$ cat config.mk
export PLATFORM = ihp-sg13g2
export DESIGN_NAME = tile_noc_rx
export DESIGN_NICKNAME = d
export VERILOG_FILES = /design/src/rtl/tile_noc_rx.sv
export SDC_FILE = /design/constraint.sdc
export NUM_CORES = 1
export LEC_CHECK = 0
export BUFFER_PORTS_ARGS = -buffer_cell sg13g2_buf_2
export CAP_MARGIN = 20
export CORE_ASPECT_RATIO = 0.6
export CORE_MARGIN = 20
export CORE_UTILIZATION = 54
export CTS_BUF_LIST = sg13g2_buf_8
export DETAILED_ROUTE_END_ITERATION = 8
export PLACE_DENSITY = 0.75
export SYNTH_ARGS = -nofsm -noshare
export SYNTH_HDL_FRONTEND = slang
export SYNTH_SLANG_ARGS = --single-unit
$ cat constraint.sdc
create_clock -name clk -period 2.7 [get_ports clk]
set_input_delay 0.405 -clock clk [delete_from_list [all_inputs] [get_ports clk]]
set_output_delay 0.405 -clock clk [all_outputs]
set_load 0.02 [all_outputs]
$ cat src/rtl/tile_noc_rx.sv
// tile_noc_rx: mesh ejection endpoint reassembling head+body flits into queued messages
module tile_noc_rx #(
    parameter int DATA_WIDTH = 32,
    parameter int N_BODY     = 4,
    parameter int DEPTH      = 4,
    parameter int TILE_ID_W  = 4
) (
    input  logic                             clk,
    input  logic                             rst,
    input  logic                             in_valid,
    output logic                             in_ready,
    input  logic [DATA_WIDTH-1:0]            in_flit,
    output logic                             out_valid,
    input  logic                             out_ready,
    output logic [TILE_ID_W-1:0]             out_src,
    output logic [N_BODY*(DATA_WIDTH-1)-1:0] out_data,
    output logic [15:0]                      msg_count,
    output logic [15:0]                      err_count
);
    localparam int PW = DATA_WIDTH - 1;
    localparam int MW = N_BODY * PW;
    localparam int AW = $clog2(DEPTH);
    localparam int BW = (N_BODY > 1) ? $clog2(N_BODY) : 1;
    localparam logic [BW-1:0] LAST = BW'(N_BODY - 1);

    typedef enum logic {IDLE, BODY} state_t;

    state_t                      state, state_n;
    logic [BW-1:0]               beat_cnt;
    logic [TILE_ID_W-1:0]        src_q;
    logic [MW-1:0]               stage_q, stage_n;
    logic [TILE_ID_W+MW-1:0]     mem [DEPTH];
    logic [AW:0]                 wr_ptr, rd_ptr;
    logic                        acc, head, last, full, push, pop, err;

    // Framing decode, FIFO status, next state and staging merge of the incoming flit
    always_comb begin
        acc       = in_valid & in_ready;
        head      = in_flit[DATA_WIDTH-1];
        last      = (state == BODY) && (beat_cnt == LAST);
        full      = (wr_ptr ^ rd_ptr) == {1'b1, {AW{1'b0}}};
        in_ready  = !(last && full);
        push      = acc && !head && last;
        err       = acc && (head ? (state == BODY) : (state == IDLE));
        out_valid = wr_ptr != rd_ptr;
        pop       = out_valid && out_ready;
        {out_src, out_data} = mem[rd_ptr[AW-1:0]];
        stage_n   = stage_q;
        stage_n[beat_cnt*PW +: PW] = in_flit[PW-1:0];
        state_n   = state;
        if (acc) state_n = head ? BODY : (last ? IDLE : state);
    end

    // FSM state register
    always_ff @(posedge clk) begin
        if (rst) state <= IDLE;
        else     state <= state_n;
    end

    // Packet staging, message FIFO and statistics counters
    always_ff @(posedge clk) begin
        if (rst) begin
            beat_cnt  <= '0;
            src_q     <= '0;
            stage_q   <= '0;
            wr_ptr    <= '0;
            rd_ptr    <= '0;
            msg_count <= '0;
            err_count <= '0;
            for (int i = 0; i < DEPTH; i++) mem[i] <= '0;
        end else begin
            if (acc && head) begin
                src_q    <= in_flit[TILE_ID_W-1:0];
                beat_cnt <= '0;
            end else if (acc && state == BODY) begin
                stage_q  <= stage_n;
                beat_cnt <= last ? '0 : beat_cnt + 1'b1;
            end
            if (push) begin
                mem[wr_ptr[AW-1:0]] <= {src_q, stage_n};
                wr_ptr    <= wr_ptr + 1'b1;
                msg_count <= msg_count + 1'b1;
            end
            if (pop) rd_ptr <= rd_ptr + 1'b1;
            if (err && err_count != 16'hFFFF) err_count <= err_count + 1'b1;
        end
    end
endmodule

==> results.md, run 1 <==
* Most common cell in the netlist: dfrbpq_1
* Metal4 Track Usage GR at 0.197%
* Drt pass-1 iters at 4
* Largest fanout on the critical path at 8
* Post-synth top area share at 55.9%
* H-tree levels at 4
* CTS tree: built
* Buf/Inv on CP at 4
* Die width at approximately 470 um
* FF+latch count, synth at approximately 680
* Setup bufs post-CTS at 0
* YS warnings at 1
* I/O pins at 198
* First-pass GRT wire length at 184 mm
* Initial Utilization at between 50% and 60%
* FP Rows at between 60 and 70
* Synth cell count leaders: dfrbpq_1, nand3_1, o21ai_1
* Final wirelength at 123 mm
* Core Util, Final at 62.7%
* Worst min path class: reg2reg
* Fill count at ~5.4k
* CP startpoint kind: flip-flop
* Largest net degree at the start of global routing at 17
* Simple-gate area share of the yosys netlist at between 15 and 20%
* CP Cell Sequence: buf_8 -> buf_2 -> buf_2 -> mux4_1 -> buf_2
* Gpl congestion at 0.484
* Clock latency on the worst-skew pair at ~380 ps
* Critical path's largest stage delay at about 440 ps
* Total Power at 20.0 mW
* Initial DRC count at 1057
* Endpoints failing setup at 0
* Gate count of the mapped netlist at 3017
* Num CTS Buffers at 103
* Area Overhead vs Synth at 14.0%
* Die Y at 298 um
* Finished layout cell area at slightly below 0.07 mm2
* DIE AREA at 0.140 mm2
* Post-route ant nets at 0
* Vias per cell at slightly below 6
* Slew Viols, Final at 0
* Cell variety after synth at 36
* Synth Area per Inst at between 15 and 20 um2
* Metal3 Track Usage GR at 20.5%
* Slew HR at between 70% and 80%
* Worst-Margin Slew at 528 ps
* Post-Place Cells at 3980
* GRT overflow at 0
* Synthesized cell area at 0.0599 mm2
* Worst setup margin at 504 ps
* Top post-synthesis cells by area: dfrbpq_1, mux4_1, nand3_1
* Clock skew at roughly 14 ps
* CP most frequent cell: buf_2
* Cell Count, Final, Fillers Out at 4094
* Sequential-to-total area share from yosys stat at 55.9%
* Fin. Hold Viols at 0
* Area of placed instances at 0.0656 mm2
* WL/cell at between 30 and 40 um
* Crit-path slowest cell: dfrbpq_1
* DP HPWL at 96.0 mm
* Num tapcells at 0
* Global-route usage over all layers at 11.1%
* CP top delay family: buffers and inverters
* Period utilisation layout at 81.3%
* Setup CP Type: reg2out
* PortBufs at 197
* Core footprint at 0.109 mm2
* Synth area leader: dfrbpq_1
* Grt Metal2 use at 23.8%
* Hold-fix buffers at CTS at 0
* Total Negative Setup Slacks at 0 ps
* Pre-CTS setup slack at roughly 580 ps
* CTS Root Cell: buf_8
* CP required at between 2000 and 2500 ps
* Nets at 4121
* Crit path DAT at 1790 ps
* Initial antenna violation count at 0
* Dominant synthesized flop cell: dfrbpq_1
* Status: finished with violations
* Post-synthesis mux area share at 8.30%
* CTS sink cnt at 683
* Complex-gate fraction of the synthesized area at ~11%
* N_diodes at 0
* Hold_ws at between 200 and 300 ps
* Peak VDD IR at 6090 uV
* RSZ-0062 raised after global routing: no
* Post-synthesis xor/xnor area fraction at 0.436%
* CTS-repair resized insts at 0
* Max clock buf depth at 3
* Clock slew at reported path FFs at approximately 30 ps
* Residual DRC at 0
* Max Freq at 455 MHz
* Max-Cap Viols at 0
* Max-fanout violation count at 1
* Power per cell area at 293 mW/mm2
* CP Capture Type: output pin
* Vias at approximately 24k
* P_leak at 2880 nW
* Largest family of logic cells by synthesized area: simple AND/OR/NAND/NOR gates
* Gr busiest metal: Metal2
* Failing checks: max-fanout violations
* Share of cells above drive strength 1 at under 10%
* Fin crit period at ~2200 ps
* Number of global-route vias before repair at 25.4k
## layout by cell type, fill, tap and decap left out, drive strengths merged
cell	count
tiehi	683
a221oi	2
nand4	15
and4	5
xor2	10
or3	8
buf	729
and2	166
a21oi	155
nand2b	4
mux4	128
a21o	136
nor3	133
inv	19
o21ai	394
nor2	278
nand3	403
and3	2
nand2	19
xnor2	8
dfrbpq	683
nor2b	101
mux2	5
a22oi	1
nand3b	3
nor4	1
or2	3
## final cells by class
cell class | count | area, um2 | share of cell area [%]
Sequential cell | 683 | 33500 | 49.0
Multi-Input combinational cell | 1980 | 22000 | 32.2
Timing Repair Buffer | 616 | 5050 | 7.41
Tie cell | 683 | 4960 | 7.26
Clock buffer | 113 | 2670 | 3.91
Inverter | 18 | 98.0 | 0.144
Clock inverter | 1 | 10.9 | 0.0160
## where the power goes
part,switching (mW),internal (mW)
Clock,2.55,3.08
Combinational,0.457,0.126
Sequential,0.0218,13.8
## routing by layer
metal	routed length (um)	share of wire [%]
Metal2	58700	48
Metal3	61800	50
Metal4	2520	2.1
Metal5	7	0.0057
## logic make-up after synthesis
family | count (synthesis)
other | 1
and+or+nand+nor | 1141
muxes | 133
buffers and inverters | 353
AOI/OAI and AO/OA | 688
xor gates and xnor gates | 18
DFF | 683
## worst paths after layout
kind | start | endpoint | slack [ps] | cells after the start
max | flip-flop | out_data[63] | 500 | 5
min | mem[1][102] | mem[1][102] | 290 | 2
max reg2reg | beat_cnt[0] | mem[3][104] | 780 | 8
min reg2reg | mem[1][102] | mem[1][102] | 290 | 2
## registers in the layout, indices dropped and copies added, names as in the netlist, named ones only
register	flops
wr_ptr	3
msg_count	16
err_count	16
state	1
mem	512
src_q	4
beat_cnt	2
rd_ptr	3
stage_q	124
## worst reg2reg max path, stage delays in order, from the launching register on
cell	delay, ps
dfrbpq_1	220
buf_1	160
nand2_1	190
nor2_2	210
nand3_1	180
and2_1	270
buf_1	230
buf_1	200
a21o_1	150
(Power assumes the default switching activity.)
==> run 2: changes to the inputs <==
--- a/config.mk
+++ b/config.mk
@@ -12,7 +12,7 @@
 export CORE_UTILIZATION = 54
 export CTS_BUF_LIST = sg13g2_buf_8
 export DETAILED_ROUTE_END_ITERATION = 8
-export PLACE_DENSITY = 0.75
+export PLACE_DENSITY = 0.78
 export SYNTH_ARGS = -nofsm -noshare
 export SYNTH_HDL_FRONTEND = slang
 export SYNTH_SLANG_ARGS = --single-unit
==> constraint.sdc (replaced) <==
create_clock -name clk -period 2 [get_ports clk]
set_input_delay 0.3 -clock clk [delete_from_list [all_inputs] [get_ports clk]]
set_output_delay 0.3 -clock clk [all_outputs]
set_load 0.02 [all_outputs]
==> run 2 against run 1 <==
The flow still finishes with violations (max-fanout violations). Clock-buffer cell count did not move. Clock skew fell by 4.8 ps. Clock power up 35%. Die area is the same. Critical path type unchanged. Largest cell class unchanged.
==> results.md, run 2 (synthesis results as in run 1) <==
* RSZ-0062 raised after global routing: no
* Max-fanout violation count at 1
* Largest registers: mem x512, stage_q x124
* Setup CP Type: reg2out
* Drt pass-1 iters at 5
* Power Internal at roughly 23 mW
* Gpl congestion at between 0.4 and 0.5
* Num CTS Buffers at 103
* H-tree levels at 4
* Clock skew at 9.19 ps
* Max reg flops at slightly above 500
* Vias at 24.7k
* Residual DRC at 0
* N_diodes at 0
* Hold-fix buffers at CTS at 0
* Crit path DAT at 1540 ps
* CP top delay family: buffers and inverters
* Power per cell area at between 300 and 400 mW/mm2
* FP Rows at 67
* Largest fanout on the critical path at 8
* Clock share of power at 28.2%
* WL/cell at 30.4 um
* CP Cell Sequence: buf_8 -> buf_2 -> buf_2 -> mux4_1 -> buf_2
* Fin crit period at 1840 ps
* Max clock buf depth at 3
* Finished layout cell area at approximately 0.07 mm2
* Largest net degree at the start of global routing at 17
* Endpoints failing setup at 0
* Critical path's largest stage delay at between 300 and 400 ps
* GRT overflow at 0
* Metal4 WL post-DR at ~3.3 mm
* Die Y at 298 um
* Buf/Inv on CP at 4
* Post-route ant nets at 0
* Cell Count, Final, Fillers Out at slightly above 4k
* Worst-Margin Slew at just under 500 ps
* Peak VDD IR at 7360 uV
* Crit-path slowest cell: mux4_1
* Vias per cell at about 6
* Total Negative Setup Slacks at 0 ps
* CTS Root Cell: buf_8
* Routed length on Metal2 at 59.7 mm
* Most common cell after layout, fill and taps aside: tiehi
* CP startpoint kind: flip-flop
* First-pass GRT wire length at 187 mm
* Nets at 4160
* I/O pins at 198
* Initial Utilization at between 50% and 60%
* Max-Cap Viols at 0
* CP Capture Type: output pin
* Initial DRC count at 1367
* Clock latency on the worst-skew pair at 380 ps
* Sequential share of power at 68.8%
* DR top layer: Metal5
* Share of cells above drive strength 1 at 10.6%
* Number of global-route vias before repair at 25.4k
* Max Freq at 543 MHz
* Slew HR at 80.5%
* Failing checks: max-fanout violations
* Area Overhead vs Synth at 15.2%
* Sw Share at 15.2%
* Die width at around 470 um
* Core footprint at 0.109 mm2
* DIE AREA at 0.140 mm2
* Period utilisation layout at roughly 90%
* Clock slew at reported path FFs at 30 ps
* CTS tree: built
* Logic pwr share at 3.0%
* Global-route usage over all layers at 11.3%
* Slew Viols, Final at 0
* Num tapcells at 0
* Most frequent cells in the layout: tiehi, dfrbpq_1, nand3_1, o21ai_1, buf_1
* Switching pwr at approximately 4 mW
* Most flops, register: mem
* CP most frequent cell: buf_2
* CP required at 1700 ps
* Final wirelength at around 130 mm
* PortBufs at 197
* CTS sink cnt at 683
* Metal3 WL at 62.1 mm
* P_leak at 2880 nW
* Worst min path class: in2reg
* DP HPWL at 98.7 mm
* Area of placed instances at 0.0663 mm2
* Post-Place Cells at about 4k
* Status: finished with violations
* Initial antenna violation count at 0
* Fin. Hold Viols at 0
run 2: cell count changes in the layout (fill, tap and decap cells not counted), sizes merged:
cell  change
buf      +39
run 2: power by group through the flow:
stage          clock [mW]  sequential (mW)  combinational (mW)
2_1_floorplan           0             18.8               0.549
3_3_place_gp            0             18.8               0.758
3_5_place_dp            0             18.8               0.771
4_1_cts              7.63             18.6               0.774
5_1_grt              8.11             18.6               0.898
6_report             7.62             18.6               0.806
run 2: cell type report:
| type | count | area (um2) |
|---|---|---|
| timing repair buffer | 655 | 5780 |
| fill | 5221 | 39800 |
| sequential | 683 | 33500 |
| clock inverter | 1 | 10.9 |
| tie | 683 | 4960 |
| inverter | 18 | 98.0 |
| clock buffer | 113 | 2670 |
| multi-input combinational | 1980 | 22000 |
run 2: final timing paths:
path | endpoint | start | slack (ps) | depth (start not counted)
worst max-delay path | out_data[1] | flip-flop | 160 | 5
worst min-delay path | beat_cnt[0] | rst | 140 | 2
worst max register to register | mem[0][57] | beat_cnt[1] | 190 | 8
worst min register to register | mem[0][66] | mem[0][66] | 290 | 2
run 2: timing repair:
| item | CTS | global route |
|---|---|---|
| endpoints found under the hold margin | 0 | 0 |
| gates resized for setup | 1 | 0 |
| setup endpoints to repair | 3 | 0 |
| setup buffers | 0 | 0 |
run 2: per-stage QoR:
step / setup slack [ps] / power [mW] / utilization (%) / hold WS [ps]
after floorplan: 650 / 19.3 / - / 266
after global placement: 172 / 19.6 / 60.9 / 274
after detailed placement: 94.6 / 19.6 / 60.9 / 281
after CTS: 71.8 / 27.0 / 63.4 / 112
after global routing: 7.36 / 27.6 / 63.4 / 107
final: 157 / 27.0 / 63.4 / 142
run 2: routing by layer:
layer / GRT usage (%) / vias to the layer above
Metal5: 0.0816 / -
Metal3: 20.7 / 495
Metal4: 0.0568 / 24
Metal2: 24.6 / 11300
Metal1: - / 12800
==> run 3: changes to the inputs <==
--- a/config.mk
+++ b/config.mk
@@ -12,7 +12,7 @@
 export CORE_UTILIZATION = 54
 export CTS_BUF_LIST = sg13g2_buf_8
 export DETAILED_ROUTE_END_ITERATION = 8
-export PLACE_DENSITY = 0.78
+export PLACE_DENSITY = 0.75
 export SYNTH_ARGS = -nofsm -noshare
 export SYNTH_HDL_FRONTEND = slang
 export SYNTH_SLANG_ARGS = --single-unit
==> constraint.sdc (replaced) <==
create_clock -name clk -period 1.8 [get_ports clk]
set_input_delay 0.27 -clock clk [delete_from_list [all_inputs] [get_ports clk]]
set_output_delay 0.27 -clock clk [all_outputs]
set_load 0.02 [all_outputs]
==> run 3 against run 2 <==
The flow still finishes with violations (max-fanout violations). Power rose by 11%. Critical path depth did not move. Sequential share of layout area fell by 0.40 points. Routed wire length fell by 0.43%. Highest routed layer unchanged.
==> results.md, run 3 (synthesis results as in run 1) <==
* Worst R2R Start: rd_ptr[0]
* Fin crit period at 1690 ps
* CTS tree: built
* Residual DRC at 0
* Worst min path class: in2reg
* Slew Viols, Final at 0
* CP Capture Type: output pin
* Clock latency on the worst-skew pair at ~380 ps
* Max Freq at 592 MHz
* Status: finished with violations
* Most flops, register: mem
* Worst min-delay path startpoint: rst
* P_leak at about 2800 nW
* WL/cell at 29.9 um
* Die width at 470 um
* Vias per cell at slightly below 6
* Max-fanout violation count at 1
* Max clock buf depth at 3
* GRT overflow at 0
* Share of cells above drive strength 1 at between 10% and 20%
* Power per cell area at ~430 mW/mm2
* Total Negative Setup Slacks at 0 ps
* N_diodes at 0
* Nets at 4208
* Most frequent cells in the layout: tiehi, dfrbpq_1, nand3_1, o21ai_1, buf_1
* Core footprint at roughly 0.11 mm2
* Cell Count, Final, Fillers Out at around 4.2k
* Max-Cap Viols at 0
* Pre-CTS setup slack at -8.91 ps
* Global-route usage over all layers at 11.3%
* DP HPWL at ~98 mm
* CTS sink cnt at 683
* Die Y at 298 um
* H-tree levels at 4
* Final wirelength at 125 mm
* Gpl congestion at between 0.4 and 0.5
* Worst-Margin Slew at 429 ps
* Fill count at 5335
* Crit path DAT at 1420 ps
* DIE AREA at 0.140 mm2
* FP Rows at 67
* I/O pins at 198
* First-pass GRT wire length at between 150 and 200 mm
* Initial Utilization at 55.0%
* Post-route ant nets at 0
* Vias at 25.0k
* Num CTS Buffers at 103
* Reg-to-reg setup timing slack at about 150 ps
* Failing checks: max-fanout violations
* Largest fanout on the critical path at 7
* Endpoints failing setup at 0
* Routed length on Metal2 at about 58 mm
* Num tapcells at 0
* CP startpoint kind: flip-flop
* Number of global-route vias before repair at 26.1k
* Largest registers: mem x512, stage_q x124
* Clock slew at reported path FFs at 30 ps
* RSZ-0062 raised after global routing: no
* Slew HR at 82.9%
* Metal4 WL post-DR at 3.46 mm
* Metal3 WL at between 60 and 70 mm
* CTS Root Cell: buf_8
* Area Overhead vs Synth at 16.2%
* Initial antenna violation count at 0
* Drt pass-1 iters at 5
* Post-Place Cells at 4065
* Peak VDD IR at about 8300 uV
* Setup CP Type: reg2out
* CP required at 1530 ps
* Largest net degree at the start of global routing at 17
* Initial DRC count at 1196
* Most common cell after layout, fill and taps aside: tiehi
* Period utilisation layout at 93.8%
* Worst setup margin at about 110 ps
* Hold-fix buffers at CTS at 0
* PortBufs at 197
* Fin. Hold Viols at 0
* Max reg flops at between 500 and 600
* Clock skew at 10.4 ps
==> run 3: cell types whose count changed in the layout (fill, tap and decap cells not counted) <==
cell	previous run	this run
buf_1	350	370
buf_2	254	271
buf_8	134	146
dfrbpq_1	682	680
dfrbpq_2	1	3
inv_2	0	1
inv_4	1	0
==> run 3: what timing repair did <==
item	CTS	global route
hold endpoints to repair	0	0
pin swaps	1	1
setup buffers	2	0
gates resized for setup	13	11
setup endpoints to repair	60	83
==> run 3: worst max-delay path, cell delays in order, from the launching register on <==
cell and delay, ps:
dfrbpq_2 220, buf_8 120, buf_4 150, buf_2 170, mux4_1 270, buf_2 120
==> run 3: area by class of cell <==
type | count | area [um2] | share of cell area [%]
Sequential cell | 683 | 33500 | 48.1
Multi-Input combinational cell | 1980 | 22000 | 31.6
Timing Repair Buffer | 703 | 6330 | 9.11
Tie cell | 683 | 4960 | 7.13
Clock buffer | 114 | 2690 | 3.87
Inverter | 18 | 98.0 | 0.141
Clock inverter | 1 | 7.26 | 0.0104
==> run 3: layer usage <==
metal   part of all wire, %  GRT usage (%)  up-vias
Metal2                   46           23.6    11500
Metal5                0.048              0        -
Metal1                    -              -    12900
Metal4                  2.8          0.266       11
Metal3                   51           21.3      505
==> run 3: power breakdown <==
part           internal (mW)  switching, mW  total (mW)
clock                   4.65           3.84        8.50
combinational          0.225          0.698       0.923
sequential              20.6         0.0335        20.7
total                   25.5           4.58        30.1
==> run 3: through the flow <==
step | total power, mW | cell area [um2] | hold WS, ps | utilization (%)
after floorplan | 21.5 | 64800 | 266 | -
final | 30.1 | 69500 | 147 | 63.9
after CTS | 30.1 | 69500 | 113 | 63.9
after global placement | 21.8 | 66700 | 275 | 61.3
after detailed placement | 21.8 | 66700 | 279 | 61.3
after global routing | 30.7 | 69500 | 112 | 63.9
==> run 3: path summary, 6_finish.rpt <==
path,endpoint,cells after the start
min reg2reg,mem[2][1],2
max,out_src[1],5
max reg2reg,mem[3][67],9
min,flip-flop,2
